**src/rtl/round_arbiter.sv**
```systemverilog
// Referee front end for the two-player reaction game: synchronises the buttons, runs the
// lights-off random delay and lights-on window, and reports who pushed first.
module round_arbiter #(
   parameter logic [15:0] DELAY_MIN  = 16'd1000,
   parameter int unsigned DELAY_BITS = 10,
   parameter logic [15:0] HOLDOFF    = 16'd500,
   parameter logic [15:0] TIMEOUT    = 16'd4000,
   parameter logic [15:0] LFSR_SEED  = 16'hACE1
) (
   input  logic       clk,
   input  logic       rst,
   input  logic       pb_l,
   input  logic       pb_r,
   output logic       leds_on,
   output logic       winrnd,
   output logic       right,
   output logic       tie,
   output logic [1:0] dbg_state_o
);

   // Result contract: winrnd is a single-cycle pulse with no back-pressure; right, tie and
   // leds_on are valid in that same cycle, and right/tie then hold until the next pulse.

   if (DELAY_BITS < 1 || DELAY_BITS > 16) begin : g_bad_bits
      $error("round_arbiter: DELAY_BITS must be in 1..16");
   end
   if (32'(DELAY_MIN) + (32'd1 << DELAY_BITS) - 32'd1 > 32'd65535) begin : g_bad_span
      $error("round_arbiter: DELAY_MIN + 2**DELAY_BITS - 1 does not fit in 16 bits");
   end
   if (LFSR_SEED == 16'd0) begin : g_bad_seed
      $error("round_arbiter: LFSR_SEED must be nonzero");
   end

   typedef enum logic [1:0] {
      ST_HOLD   = 2'd0,
      ST_DELAY  = 2'd1,
      ST_LIGHTS = 2'd2,
      ST_RESULT = 2'd3
   } state_t;

   state_t      state_q, state_d;
   logic [15:0] cnt_q, cnt_d;
   logic [15:0] lfsr_q, lfsr_d;
   logic [1:0]  s1_q, s2_q, s2p_q;    // bit 0 = left, bit 1 = right
   logic        leds_q, leds_d;
   logic        win_q, win_d;
   logic        right_q, right_d;
   logic        tie_q, tie_d;

   logic press_l, press_r, any_press, any_held;

   assign press_l   = s2_q[0] & ~s2p_q[0];
   assign press_r   = s2_q[1] & ~s2p_q[1];
   assign any_press = press_l | press_r;
   assign any_held  = s2_q[0] | s2_q[1];
   assign lfsr_d    = {lfsr_q[14:0], lfsr_q[15] ^ lfsr_q[13] ^ lfsr_q[12] ^ lfsr_q[10]};

   always_ff @(posedge clk or posedge rst) begin
      if (rst) begin
         state_q <= ST_HOLD;
         cnt_q   <= HOLDOFF;
         lfsr_q  <= LFSR_SEED;
         s1_q    <= 2'b00;
         s2_q    <= 2'b00;
         s2p_q   <= 2'b00;
         leds_q  <= 1'b0;
         win_q   <= 1'b0;
         right_q <= 1'b0;
         tie_q   <= 1'b0;
      end else begin
         state_q <= state_d;
         cnt_q   <= cnt_d;
         lfsr_q  <= lfsr_d;
         s1_q    <= {pb_r, pb_l};
         s2_q    <= s1_q;
         s2p_q   <= s2_q;
         leds_q  <= leds_d;
         win_q   <= win_d;
         right_q <= right_d;
         tie_q   <= tie_d;
      end
   end

   always_comb begin
      state_d = state_q;
      cnt_d   = cnt_q;
      case (state_q)
         ST_HOLD: begin
            if (any_held) begin
               cnt_d = HOLDOFF;
            end else if (cnt_q == 16'd0) begin
               cnt_d   = DELAY_MIN + 16'(lfsr_q[DELAY_BITS-1:0]);
               state_d = ST_DELAY;
            end else begin
               cnt_d = cnt_q - 16'd1;
            end
         end
         ST_DELAY: begin
            // A press on the last delay cycle still counts as a jump.
            if (any_press) begin
               cnt_d   = HOLDOFF;
               state_d = ST_RESULT;
            end else if (cnt_q == 16'd0) begin
               cnt_d   = TIMEOUT;
               state_d = ST_LIGHTS;
            end else begin
               cnt_d = cnt_q - 16'd1;
            end
         end
         ST_LIGHTS: begin
            if (any_press) begin
               cnt_d   = HOLDOFF;
               state_d = ST_RESULT;
            end else if (cnt_q == 16'd0) begin
               cnt_d   = HOLDOFF;
               state_d = ST_HOLD;
            end else begin
               cnt_d = cnt_q - 16'd1;
            end
         end
         ST_RESULT: begin
            cnt_d   = HOLDOFF;
            state_d = ST_HOLD;
         end
         default: begin
            cnt_d   = HOLDOFF;
            state_d = ST_HOLD;
         end
      endcase
   end

   always_comb begin
      leds_d  = leds_q;
      win_d   = 1'b0;
      right_d = right_q;
      tie_d   = tie_q;
      case (state_q)
         ST_HOLD: begin
            leds_d = 1'b0;
         end
         ST_DELAY: begin
            leds_d = 1'b0;
            if (any_press) begin
               win_d   = 1'b1;
               right_d = press_r & ~press_l;
               tie_d   = press_r & press_l;
            end else if (cnt_q == 16'd0) begin
               leds_d = 1'b1;
            end
         end
         ST_LIGHTS: begin
            leds_d = 1'b1;
            if (any_press) begin
               win_d   = 1'b1;
               right_d = press_r & ~press_l;
               tie_d   = press_r & press_l;
            end else if (cnt_q == 16'd0) begin
               leds_d = 1'b0;
            end
         end
         ST_RESULT: begin
            leds_d = 1'b0;
         end
         default: begin
            leds_d  = 1'b0;
            right_d = 1'b0;
            tie_d   = 1'b0;
         end
      endcase
   end

   assign leds_on     = leds_q;
   assign winrnd      = win_q;
   assign right       = right_q;
   assign tie         = tie_q;
   assign dbg_state_o = state_q;

endmodule

```
**config.mk**
```make
export PLATFORM = ihp-sg13g2
export DESIGN_NAME = round_arbiter
export DESIGN_NICKNAME = d
export VERILOG_FILES = /design/src/rtl/round_arbiter.sv
export SDC_FILE = /design/constraint.sdc
export NUM_CORES = 1
export LEC_CHECK = 0
export ABC_AREA = 1
export BUFFER_PORTS_ARGS = -buffer_cell sg13g2_buf_4
export CORE_MARGIN = 20
export CORE_UTILIZATION = 43
export CTS_BUF_LIST = sg13g2_buf_8
export DETAILED_ROUTE_END_ITERATION = 6
export PLACE_DENSITY = 0.73
export SKIP_LAST_GASP = 1
export SLEW_MARGIN = 5
export SYNTH_ARGS = -nofsm -noshare
export SYNTH_HDL_FRONTEND = slang
export SYNTH_SLANG_ARGS = --single-unit
```
**constraint.sdc**
```tcl
create_clock -name clk -period 1.5 [get_ports clk]
set_input_delay 0.3 -clock clk [delete_from_list [all_inputs] [get_ports clk]]
set_output_delay 0.3 -clock clk [all_outputs]
set_load 0.01 [all_outputs]
```
* Yosys cells after proc, flatten, opt, wreduce, memory -nomap -nowiden
Cells that the tools add are included.
** Word-level totals
- Output and inout port bits :: 6
- Bits of input ports :: 4
- Bits in registers :: 44
- Logic and storage cells :: 58
** Cells by class
- Reduce and logical (&&, ||, !) cells :: 6
- Multiplexer cells :: 21
- Add/sub/neg operators :: 2
- Equal/unequal tests :: 7
- Bitwise gates (word level) :: 12
** Operator list (count)
- $mux 16 :: 6
- $pmux 16 s4 :: 1
- $logic_not 16->1 :: 1
- $sub 16x1->16 const B :: 1
- $mux 2 :: 6
- $add 10x10->11 const A :: 1
- $pmux 2 s4 :: 1
- $mux 1 :: 6
- $ne 3x3->1 const B :: 2
- $and 1x1->1 :: 4
- $eq 2x2->1 const B :: 2
- $ne 2x2->1 const B :: 2
- $reduce_and 4->1 :: 1
- $reduce_or 2->1 :: 2
- $not 1->1 :: 3
- $pmux 1 s3 :: 1
- $xor 1x1->1 :: 3
- $eq 2x1->1 const B :: 1
- $logic_not 2->1 :: 1
- $or 1x1->1 :: 2
- $reduce_and 2->1 :: 1

* Longest topological paths before layout
Gate-level depths: netlist of the first run.
- Depth in word-level cells :: 5
- Depth in mapped cells :: 11
- Gate-level depth less buffers :: 11

* Worst setup path before layout of the first run
Ideal clock, no wire load.
- Path type :: reg-to-reg
- Start point :: register cnt_q[0]
- End point :: register cnt_q[2]
- Path slack :: -11 ps
- Stages on the path, launching flop included :: 11
- Buffers on the path :: 0
- Setup time :: 119 ps
- Clock period less this slack :: 1511 ps
- Data required time :: 1381 ps
- Arrival :: 1392 ps
- Cell sequence :: dfrbpq_1 > nor2_2 > nand4_1 > nor3_2 > nand4_1 > nor2_1 > nand2b_2 > nor2_2 > nand2_2 > o21ai_1 > nor2_1
** On the way
- Word-level cells in the longest chain between the ends :: 4
- Elaborated cells on any way between the ends :: 9
- Classes of those cells :: 1 x add/sub; 7 x mux; 1 x reduce/logical
** Ends and longest elaborated chain
- from (decl) :: line 42 : logic [15:0] cnt_q, cnt_d;
- from (signal assigned) :: line 72 : cnt_q <= cnt_d;
- $sub 16x1->16 or $logic_not 16->1 (tied branches)
- $mux 16 (on tied branches) :: line 114, 103, 91
- $mux 16 (on tied branches) :: line 111, 100, 89
- $pmux 16 s4 (*) :: line 87 : case (state_q)
Mark *: on every way between the ends. The rest lies on a longest branch, timed or not.
A chain may end at the register's enable or synchronous reset.

* Worst setup path after layout of the first run
- Start point :: register cnt_q[0]
- End point :: register cnt_q[3]
** On the way
- Word-level cells in the longest chain between the ends :: 4
- Elaborated cells on any way between the ends :: 9
- Classes of those cells :: 1 x add/sub; 7 x mux; 1 x reduce/logical
** Ends and longest elaborated chain (line)
- $sub 16x1->16 or $logic_not 16->1 (tied branches)
- $mux 16 (on tied branches) :: 114, 103, 91
- $mux 16 (on tied branches) :: 111, 100, 89
- $pmux 16 s4 (*) :: 87
- net cnt_d[3] :: 42
The timed path passes the listed nets; every way through them passes the cells marked *.

==> results of run 1 <==
==> registers in the layout, indices dropped and copies added, names as in the netlist <==
| signal | cells |
|---|---|
| dbg_state_o | 2 |
| s2p_q | 2 |
| right | 1 |
| cnt_q | 16 |
| s2_q | 2 |
| s1_q | 2 |
| winrnd | 1 |
| tie | 1 |
| leds_on | 1 |
| lfsr_q | 16 |
==> final timing paths <==
check / to / slack (ps) / cells past startpoint
worst max-delay path: cnt_q[3]$_DFF_PP0_ / 50 / 11
worst min-delay path: s2_q[1]$_DFF_PP0_ / 190 / 0
worst max register to register: cnt_q[3]$_DFF_PP0_ / 50 / 11
worst min register to register: s2_q[1]$_DFF_PP0_ / 190 / 0
max in group asynchronous: cnt_q[14]$_DFF_PP0_ / 670 / 4
min in group asynchronous: cnt_q[2]$_DFF_PP1_ / 470 / 2
==> Yosys cell counts <==
cell type / number / area (um^2)
sg13g2_nand4_1: 4 / 43.5
sg13g2_nor2_2: 2 / 21.8
sg13g2_nor2_1: 28 / 203
sg13g2_nor4_1: 2 / 21.8
sg13g2_nor3_2: 2 / 32.7
sg13g2_nand3b_1: 1 / 12.7
sg13g2_nand3_1: 9 / 81.6
sg13g2_dfrbpq_1: 44 / 2160
sg13g2_a21oi_1: 14 / 127
sg13g2_inv_1: 30 / 163
sg13g2_o21ai_1: 9 / 81.6
sg13g2_xnor2_1: 6 / 87.1
sg13g2_a21o_1: 1 / 12.7
sg13g2_nand2b_2: 1 / 14.5
sg13g2_xor2_1: 7 / 102
sg13g2_and2_1: 3 / 27.2
sg13g2_nor3_1: 4 / 36.3
sg13g2_nand2_2: 5 / 54.4
sg13g2_nand2b_1: 4 / 36.3
sg13g2_nand2_1: 20 / 145
sg13g2_nor2b_1: 6 / 54.4
==> cell families after synthesis <==
family / Yosys count
buffers and inverters: 30
DFF: 44
xor gates and xnor gates: 13
AOI/OAI and AO/OA: 24
and+or+nand+nor: 91
==> power by group <==
group	switching (mW)	internal, mW	total [mW]
clock	0.290	0.448	0.738
combinational	0.0376	0.0241	0.0617
sequential	0.00409	1.56	1.57
total	0.332	2.03	2.37
==> cell type report <==
class                           instances  area [um^2]
Sequential cell                        44         2160
Clock inverter                          4         21.8
Fill cell                             435         3690
Inverter                               30          163
Multi-Input combinational cell        128         1230
Timing Repair Buffer                   37          367
Clock buffer                            9          212
==> routing by layer <==
layer   share of wire  wire (um)
Metal2           0.50       2440
Metal3           0.48       2350
Metal5              0          0
Metal4          0.023        113
==> timing repair <==
item | 4_1_cts | 5_1_grt
gates resized for setup | 0 | 9
hold endpoints to repair | 0 | 0
setup buffers | 0 | 10
endpoints found under the setup margin | 0 | 13
==> load_flow_metrics.sql, run 1 <==
INSERT INTO impl_metrics (metric_group, metric, value, unit) VALUES
('status', 'status', 'finished, final reports clean', ''),
('sta', 'layout_worst_path_cycle_share', '0.970', ''),
('sta', 'rsz0062_at_grt', 'yes', ''),
('global_routing', 'global_route.usage.metal2', '0.0967', ''),
('layout', 'most-common-layout-cells', 'sg13g2_dfrbpq_1 (43), sg13g2_inv_1 (34), sg13g2_nor2_1 (24)', ''),
('sta', 'timing_worst_slew_pin_value', '207', 'ps'),
('layout', 'areaGrowthSynthToFinish', '18.1', '%'),
('power', 'total_power', '2.37', 'mW'),
('yosys', 'syn-cell-area', '3510', 'um^2'),
('layout', 'layout-drive-gt1-share', '0.175', ''),
('yosys', 'synth_compound_area_frac', '0.0630', ''),
('clock_network', 'post_cts_hold_buffer_count', '0', ''),
('layout', 'final_common_cell', 'sg13g2_dfrbpq_1', ''),
('floorplan', 'die_width', '130', 'um'),
('floorplan', 'die_h', '130', 'um'),
('yosys', 'yosysWarningCount', '1', ''),
('sta', 'layout_min_cycle_time', '1450', 'ps'),
('sta', 'finalMaxSlewViolations', '0', ''),
('routing', 'routed_wl', '4910', 'um'),
('yosys', 'synthXorXnorAreaFrac', '0.0537', ''),
('layout', 'layout.cell_area.non_filler', '4150', 'um^2'),
('global_routing', 'grt_first_pass_wirelength', '8090', 'um'),
('layout', 'num-nets-final', '254', ''),
('place', 'io_buffer_count', '9', ''),
('sta', 'fmax', '0.687', 'GHz'),
('yosys', 'count_of_distinct_cell_types_in_the_synthesized_netlist', '21', ''),
('worst_setup_path', 'critPathLaunchType', 'register', ''),
('floorplan', 'floorplan.die_area', '17000', 'um^2'),
('routing', 'via_per_inst', '5.47', ''),
('routing', 'dr.pass1.iters', '4', ''),
('worst_setup_path', 'critical_path.startpoint', 'cnt_q[0]$_DFF_PP0_', ''),
('power', 'peakVddDrop', '6.56', 'mV'),
('layout', 'antenna_cells', '0', ''),
('yosys', 'synth_simple_gate_area_frac', '0.224', ''),
('yosys', 'synth.mux.area_fraction', '0', ''),
('worst_setup_path', 'slowest_delay', '190', 'ps'),
('layout', 'final_cell_count_no_fill', '252', ''),
('floorplan', 'core-area', '7850', 'um^2'),
('yosys', 'main_combinational_cell_family_by_area_after_synthesis', 'simple AND/OR/NAND/NOR gates', ''),
('worst_setup_path', 'end_kind', 'register', ''),
('clock_network', 'clockBufferDepth', '2', ''),
('global_routing', 'overflow', '0', ''),
('sta', 'setup_total_negative_slack', '0', 'ps'),
('clock_network', 'insertion_delay', '170', 'ps'),
('routing', 'routed_wire_length_per_instance', '19.5', 'um'),
('floorplan', 'floorplan.initialDensity', '0.448', ''),
('routing', 'vias', '1379', ''),
('global_routing', 'grt_pass1_vias', '1402', ''),
('global_routing', 'gr-usage-all-layers', '0.0432', ''),
('worst_setup_path', 'worst_r2r_startpoint', 'cnt_q[0]$_DFF_PP0_', ''),
('yosys', 'syn-mean-instance-area', '17.4', 'um^2'),
('floorplan', 'rows', '23', ''),
('worst_setup_path', 'arrival', '1510', 'ps'),
('place', 'preCtsSetupSlack', '21.5', 'ps'),
('routing', 'final_antenna_violating_net_count', '0', ''),
('worst_hold_path', 'min_path_type', 'register to register', ''),
('clock_network', 'tritoncts.num_buffers', '9', ''),
('place', 'gp_congestion', '0.498', ''),
('sta', 'finalHoldViolations', '0', ''),
('clock_network', 'cts_max_level', '3', ''),
('place', 'dpl.hpwl', '3560', 'um'),
('power', 'pwr_cell_area', '570', 'nW/um^2'),
('clock_network', 'tritoncts_num_sinks', '44', ''),
('clock_network', 'clock_pin_transition_on_the_worst_setup_and_hold_timing_paths', '30', 'ps'),
('worst_hold_path', 'hp-start', 's1_q[1]$_DFF_PP0_', ''),
('routing', 'initialDrtViolationCount', '90', ''),
('global_routing', 'globalRoutemetal3Util', '0.0781', ''),
('clock_network', 'cts_root_buffer', 'sg13g2_buf_8', ''),
('sta', 'worst_slack', '45.1', 'ps'),
('global_routing', 'largest_net_degree_at_the_start_of_global_routing', '9', ''),
('floorplan', 'io_pins', '10', '');
No activity file was read; power rests on OpenSTA's default activity.
==> run 2: changes to the inputs <==
--- a/config.mk
+++ b/config.mk
@@ -12,6 +12,7 @@
 export CTS_BUF_LIST = sg13g2_buf_8
 export DETAILED_ROUTE_END_ITERATION = 6
 export PLACE_DENSITY = 0.73
+export RECOVER_POWER = 50
 export SKIP_LAST_GASP = 1
 export SLEW_MARGIN = 5
 export SYNTH_ARGS = -nofsm -noshare
==> load_flow_metrics.sql, run 2 (synthesis results as in run 1) <==
INSERT INTO impl_metrics (metric_group, metric, value, unit) VALUES
('routing', 'remaining_drc_errors', '0', ''),
('sta', 'layout_min_cycle_time', '1450', 'ps'),
('power', 'pwr_cell_area', '572', 'nW/um^2'),
('routing', 'routed_wl', '4910', 'um'),
('worst_setup_path', 'cp_max_fo', '5', ''),
('layout', 'finish.utilization', '0.527', ''),
('layout', 'layout.cell_area.non_filler', '4140', 'um^2'),
('worst_setup_path', 'critPathLaunchType', 'register', ''),
('layout', 'areaGrowthSynthToFinish', '17.7', '%'),
('clock_network', 'cts_max_level', '3', ''),
('job', 'max_cap_viol_count', '0', ''),
('layout', 'final_cell_count_no_fill', '252', ''),
('layout', 'layout-drive-gt1-share', '0.143', ''),
('worst_setup_path', 'arrival', '1510', 'ps'),
('clock_network', 'insertion_delay', '170', 'ps'),
('sta', 'drv_fanout', '0', ''),
('routing', 'via_per_inst', '5.49', ''),
('power', 'peakVddDrop', '7.68', 'mV'),
('floorplan', 'floorplan.initialDensity', '0.448', ''),
('worst_setup_path', 'cp.buffers_inverters', '3', ''),
('worst_setup_path', 'slowest_delay', '190', 'ps'),
('worst_setup_path', 'critical_path_class', 'register to register', ''),
('global_routing', 'number_of_antenna_violations_at_the_first_check_in_global_routing', '0', ''),
('global_routing', 'largest_net_degree_at_the_start_of_global_routing', '9', ''),
('place', 'gp_congestion', '0.498', ''),
('layout', 'most-common-layout-cells', 'sg13g2_dfrbpq_1 (43), sg13g2_inv_1 (34), sg13g2_nor2_1 (24), sg13g2_buf_1 (24), sg13g2_nand2_1 (19)', ''),
('clock_network', 'tritoncts.num_buffers', '9', ''),
('status', 'status', 'finished, final reports clean', ''),
('worst_setup_path', 'critical-path-slowest-cell', 'sg13g2_dfrbpq_2', ''),
('worst_setup_path', 'end_kind', 'register', ''),
('sta', 'layout_worst_path_cycle_share', '0.970', ''),
('sta', 'fmax', '0.687', 'GHz'),
('global_routing', 'gr-usage-all-layers', '0.0432', ''),
('clock_network', 'clockBufferDepth', '2', ''),
('clock_network', 'tritoncts_num_sinks', '44', ''),
('floorplan', 'nWellTaps', '0', ''),
('layout', 'num-nets-final', '254', ''),
('worst_setup_path', 'path_cells', 'nor2_2, nand4_1, nor3_2, nand4_1, buf_2, nor3_2, nand2_2, buf_4, buf_1, nor2b_1, nor3_1', ''),
('global_routing', 'grt_first_pass_wirelength', '8090', 'um'),
('floorplan', 'io_pins', '10', ''),
('clock_network', 'cts_tree', 'done', ''),
('routing', 'vias', '1383', ''),
('sta', 'timing_worst_slew_pin_value', '207', 'ps'),
('floorplan', 'floorplan.die_area', '17000', 'um^2'),
('worst_setup_path', 'critPathRequiredTime', '1550', 'ps'),
('layout', 'fill_cells', '437', ''),
('floorplan', 'die_width', '130', 'um'),
('sta', 'final-setup-viol-count', '0', ''),
('sta', 'rsz0062_at_grt', 'yes', ''),
('place', 'io_buffer_count', '9', ''),
('clock_network', 'clock_pin_transition_on_the_worst_setup_and_hold_timing_paths', '30', 'ps'),
('place', 'preCtsSetupSlack', '21.5', 'ps'),
('place', 'placedCellCount', '229', ''),
('global_routing', 'overflow', '0', ''),
('layout', 'reg.largest.list', 'cnt_q (16), lfsr_q (16)', ''),
('power', 'leakagePower', '254', 'nW'),
('routing', 'final_antenna_violating_net_count', '0', ''),
('routing', 'initialDrtViolationCount', '73', ''),
('clock_network', 'cts_root_buffer', 'sg13g2_buf_8', ''),
('layout', 'final_common_cell', 'sg13g2_dfrbpq_1', ''),
('worst_setup_path', 'critical-path-top-delay-family', 'simple AND/OR/NAND/NOR gates', ''),
('routing', 'routed_wire_length_per_instance', '19.5', 'um'),
('sta', 'finalHoldViolations', '0', ''),
('sta', 'relSlewSlack', '0.917', ''),
('floorplan', 'core-area', '7850', 'um^2'),
('sta', 'finalMaxSlewViolations', '0', ''),
('layout', 'antenna_cells', '0', ''),
('floorplan', 'rows', '23', ''),
('clock_network', 'post_cts_hold_buffer_count', '0', ''),
('floorplan', 'die_h', '130', 'um'),
('place', 'dpl.hpwl', '3560', 'um'),
('global_routing', 'grt_pass1_vias', '1402', ''),
('place', 'placed_area', '3790', 'um^2'),
('sta', 'finClkSkew', '3.66', 'ps'),
('sta', 'worst_slack', '45.3', 'ps'),
('worst_hold_path', 'min_path_type', 'register to register', ''),
('routing', 'dr.pass1.iters', '4', '');
-- run 2: layout make-up --
class / count / area (um^2) / area share
Inverter: 30 / 163 / 0.0395
Sequential cell: 44 / 2160 / 0.522
Clock inverter: 4 / 21.8 / 0.00527
Timing Repair Buffer: 37 / 350 / 0.0847
Multi-Input combinational cell: 128 / 1230 / 0.297
Clock buffer: 9 / 212 / 0.0513
-- run 2: per-layer routing --
layer   global-route usage  routed length (um)
Metal4                   0                 113
Metal3              0.0781                2350
Metal2              0.0967                2440
Metal5                   0                   0
-- run 2: worst paths after layout --
kind | startpoint | to | slack (ps) | depth (start not counted)
worst max-delay path | cnt_q[0]$_DFF_PP0_ | cnt_q[3]$_DFF_PP0_ | 50 | 11
worst min-delay path | s1_q[1]$_DFF_PP0_ | s2_q[1]$_DFF_PP0_ | 190 | 0
worst max register to register | cnt_q[0]$_DFF_PP0_ | cnt_q[3]$_DFF_PP0_ | 50 | 11
worst min register to register | s1_q[1]$_DFF_PP0_ | s2_q[1]$_DFF_PP0_ | 190 | 0
max in group asynchronous | rst | cnt_q[14]$_DFF_PP0_ | 470 | 4
min in group asynchronous | rst | cnt_q[2]$_DFF_PP1_ | 610 | 2
-- run 2: what timing repair did --
action                                  in CTS  in global routing
endpoints found under the setup margin       0                 13
gates resized for setup                      0                  9
setup buffers                                0                 10
hold endpoints to repair                     0                  0
-- run 2: metrics by stage --
| stage | setup TNS [ps] | total power [mW] | hold WS, ps |
|---|---|---|---|
| global placement | 0 | 1.64 | 185 |
| global route | -583 | 2.43 | 200 |
| finish | 0 | 2.37 | 194 |
| floorplan | -29.6 | 1.61 | 184 |
| CTS | 0 | 2.38 | 191 |
| detailed placement | 0 | 1.64 | 184 |
-- run 2: power by group --
group | switching [mW] | internal (mW)
Clock | 0.290 | 0.448
Combinational | 0.0376 | 0.0231
Sequential | 0.00410 | 1.56
Total | 0.332 | 2.03
==> run 3: changes to the inputs <==
--- a/config.mk
+++ b/config.mk
@@ -10,7 +10,9 @@
 export CORE_MARGIN = 20
 export CORE_UTILIZATION = 43
 export CTS_BUF_LIST = sg13g2_buf_8
+export CTS_CLUSTER_SIZE = 8
 export DETAILED_ROUTE_END_ITERATION = 6
+export MAX_ROUTING_LAYER = Metal4
 export PLACE_DENSITY = 0.73
 export RECOVER_POWER = 50
 export SKIP_LAST_GASP = 1
==> constraint.sdc (replaced) <==
create_clock -name clk -period 1.5 [get_ports clk]
set_input_delay 0.45 -clock clk [delete_from_list [all_inputs] [get_ports clk]]
set_output_delay 0.45 -clock clk [all_outputs]
set_load 0.01 [all_outputs]
==> load_flow_metrics.sql, run 3 (synthesis results as in run 1) <==
INSERT INTO impl_metrics (metric_group, metric, value, unit) VALUES
('status', 'status', 'finished with violations', ''),
('status', 'violations', 'setup timing', ''),
('worst_setup_path', 'critical-path-top-delay-family', 'simple AND/OR/NAND/NOR gates', ''),
('place', 'preCtsSetupSlack', '38.4', 'ps'),
('routing', 'final_antenna_violating_net_count', '0', ''),
('power', 'clock_power_share', '0.317', ''),
('global_routing', 'largest_net_degree_at_the_start_of_global_routing', '9', ''),
('power', 'pwr_cell_area', '564', 'nW/um^2'),
('sta', 'finalMaxSlewViolations', '0', ''),
('floorplan', 'floorplan.initialDensity', '0.448', ''),
('worst_setup_path', 'critical-path-slowest-cell', 'sg13g2_dfrbpq_2', ''),
('layout', 'num-nets-final', '256', ''),
('global_routing', 'grt_pass1_vias', '1495', ''),
('routing', 'dr.pass1.iters', '4', ''),
('worst_setup_path', 'cp.buffers_inverters', '2', ''),
('clock_network', 'cts_tree', 'done', ''),
('sta', 'final-setup-viol-count', '3', ''),
('sta', 'setup_total_negative_slack', '-26.3', 'ps'),
('floorplan', 'core-area', '7850', 'um^2'),
('sta', 'rsz0062_at_grt', 'yes', ''),
('worst_setup_path', 'critPathRequiredTime', '1560', 'ps'),
('floorplan', 'nWellTaps', '0', ''),
('power', 'power_switching_share', '0.144', ''),
('clock_network', 'tritoncts_num_sinks', '44', ''),
('sta', 'worst_slack', '-16.8', 'ps'),
('routing', 'via_per_inst', '5.62', ''),
('floorplan', 'floorplan.die_area', '17000', 'um^2'),
('clock_network', 'cts_max_level', '3', ''),
('place', 'io_buffer_count', '9', ''),
('clock_network', 'clock_pin_transition_on_the_worst_setup_and_hold_timing_paths', '30', 'ps'),
('worst_setup_path', 'critical_path_class', 'register to register', ''),
('power', 'leakagePower', '248', 'nW'),
('worst_setup_path', 'end_kind', 'register', ''),
('sta', 'finClkSkew', '5.15', 'ps'),
('power', 'comb_power_share', '0.025', ''),
('layout', 'layout-drive-gt1-share', '0.183', ''),
('power', 'net-switching-power', '0.344', 'mW'),
('floorplan', 'die_h', '130', 'um'),
('clock_network', 'cts_root_buffer', 'sg13g2_buf_8', ''),
('clock_network', 'insertion_delay', '170', 'ps'),
('routing', 'remaining_drc_errors', '0', ''),
('layout', 'layout.cell_area.non_filler', '4220', 'um^2'),
('worst_setup_path', 'critPathLaunchType', 'register', ''),
('global_routing', 'number_of_antenna_violations_at_the_first_check_in_global_routing', '0', ''),
('layout', 'reg.largest.list', 'cnt_q (16), lfsr_q (16)', ''),
('floorplan', 'die_width', '130', 'um'),
('sta', 'finalHoldViolations', '0', ''),
('layout', 'most-common-layout-cells', 'sg13g2_dfrbpq_1 (42), sg13g2_inv_1 (37), sg13g2_nor2_1 (22)', ''),
('worst_setup_path', 'cp_max_fo', '4', ''),
('sta', 'timing_worst_slew_pin_value', '214', 'ps'),
('layout', 'final_cell_count_no_fill', '257', ''),
('worst_setup_path', 'slowest_delay', '190', 'ps'),
('routing', 'routed_wl', '5220', 'um'),
('global_routing', 'overflow', '0', ''),
('global_routing', 'grt_first_pass_wirelength', '8520', 'um'),
('sta', 'fmax', '0.659', 'GHz'),
('job', 'max_cap_viol_count', '0', ''),
('worst_setup_path', 'path_cells', 'nor2_2, nand4_1, nor3_2, nand4_1, buf_2, nor3_2, nand2_2, buf_8, a21oi_2, nor2_2, nor2_1', ''),
('sta', 'drv_fanout', '0', ''),
('power', 'intPower', '2.04', 'mW'),
('clock_network', 'tritoncts.num_buffers', '9', ''),
('routing', 'initialDrtViolationCount', '90', ''),
('place', 'placed_area', '3790', 'um^2'),
('sta', 'layout_worst_path_cycle_share', '1.01', ''),
('layout', 'antenna_cells', '0', ''),
('floorplan', 'io_pins', '10', ''),
('clock_network', 'clockBufferDepth', '2', ''),
('routing', 'routed_wire_length_per_instance', '20.3', 'um'),
('place', 'placedCellCount', '227', ''),
('sta', 'layout_min_cycle_time', '1520', 'ps'),
('global_routing', 'gr-usage-all-layers', '0.0631', ''),
('worst_setup_path', 'arrival', '1570', 'ps'),
('routing', 'vias', '1445', ''),
('layout', 'areaGrowthSynthToFinish', '20.1', '%'),
('floorplan', 'rows', '23', ''),
('power', 'peakVddDrop', '5.37', 'mV'),
('place', 'dpl.hpwl', '3800', 'um'),
('layout', 'final_common_cell', 'sg13g2_dfrbpq_1', ''),
('power', 'p_seq_frac', '0.658', ''),
('place', 'gp_congestion', '0.602', ''),
('worst_hold_path', 'min_path_type', 'register to register', ''),
('sta', 'relSlewSlack', '0.915', ''),
('layout', 'fill_cells', '452', '');
==> run 3: cell types whose count changed in the layout (fill, tap and decap cells not counted), moves of 2 or more <==
cell           change
sg13g2_nor2_1      -2
sg13g2_nor2_2      +2
sg13g2_buf_1       -3
sg13g2_buf_8       +2
sg13g2_inv_1       +3
sg13g2_buf_2       +3
==> run 3: final cells by class <==
type                       count  area [um^2]  share of cell area
multi-input combinational    128         1250               0.295
clock buffer                   9          212              0.0503
clock inverter                 7         38.1             0.00902
timing repair buffer          39          403              0.0954
inverter                      30          163              0.0387
sequential                    44         2160               0.511
==> run 3: what timing repair did <==
action,in CTS,in global routing
endpoints found under the setup margin,0,15
setup buffers,0,15
resized for setup,0,19
hold buffers,0,0
==> run 3: stage by stage <==
step                      utilization  total power [mW]  hold WS (ps)
final                           0.538              2.38           196
after global routing            0.538              2.45           206
after CTS                       0.515              2.40           199
after detailed placement        0.483              1.64           188
after global placement          0.483              1.64           185
after floorplan                     -              1.61           184
==> run 3: power by group through the flow <==
stage	clock (mW)	combinational (mW)	sequential [mW]
floorplan	0	0.0361	1.58
global placement	0	0.0578	1.58
detailed placement	0	0.0595	1.58
CTS	0.772	0.0594	1.57
global route	0.819	0.0665	1.57
finish	0.756	0.0597	1.57
==> run 3: final timing paths <==
kind,start,endpoint,slack (ps),cells past startpoint
hold / removal,s1_q[1]$_DFF_PP0_,s2_q[1]$_DFF_PP0_,200,0
setup reg to reg,cnt_q[1]$_DFF_PP0_,cnt_q[2]$_DFF_PP1_,-20,11
hold reg to reg,s1_q[1]$_DFF_PP0_,s2_q[1]$_DFF_PP0_,200,0
min in group asynchronous,rst,s1_q[0]$_DFF_PP0_,760,2
max in group asynchronous,rst,cnt_q[11]$_DFF_PP0_,280,4
setup / recovery,cnt_q[1]$_DFF_PP0_,cnt_q[2]$_DFF_PP1_,-20,11
==> run 3: routing by layer <==
| metal | track usage | wire length [um] | vias to the layer above |
|---|---|---|---|
| Metal5 | - | 0 | - |
| Metal4 | 0.000551 | 66 | 0 |
| Metal3 | 0.0791 | 2390 | 19 |
| Metal2 | 0.104 | 2760 | 641 |
| Metal1 | - | - | 785 |
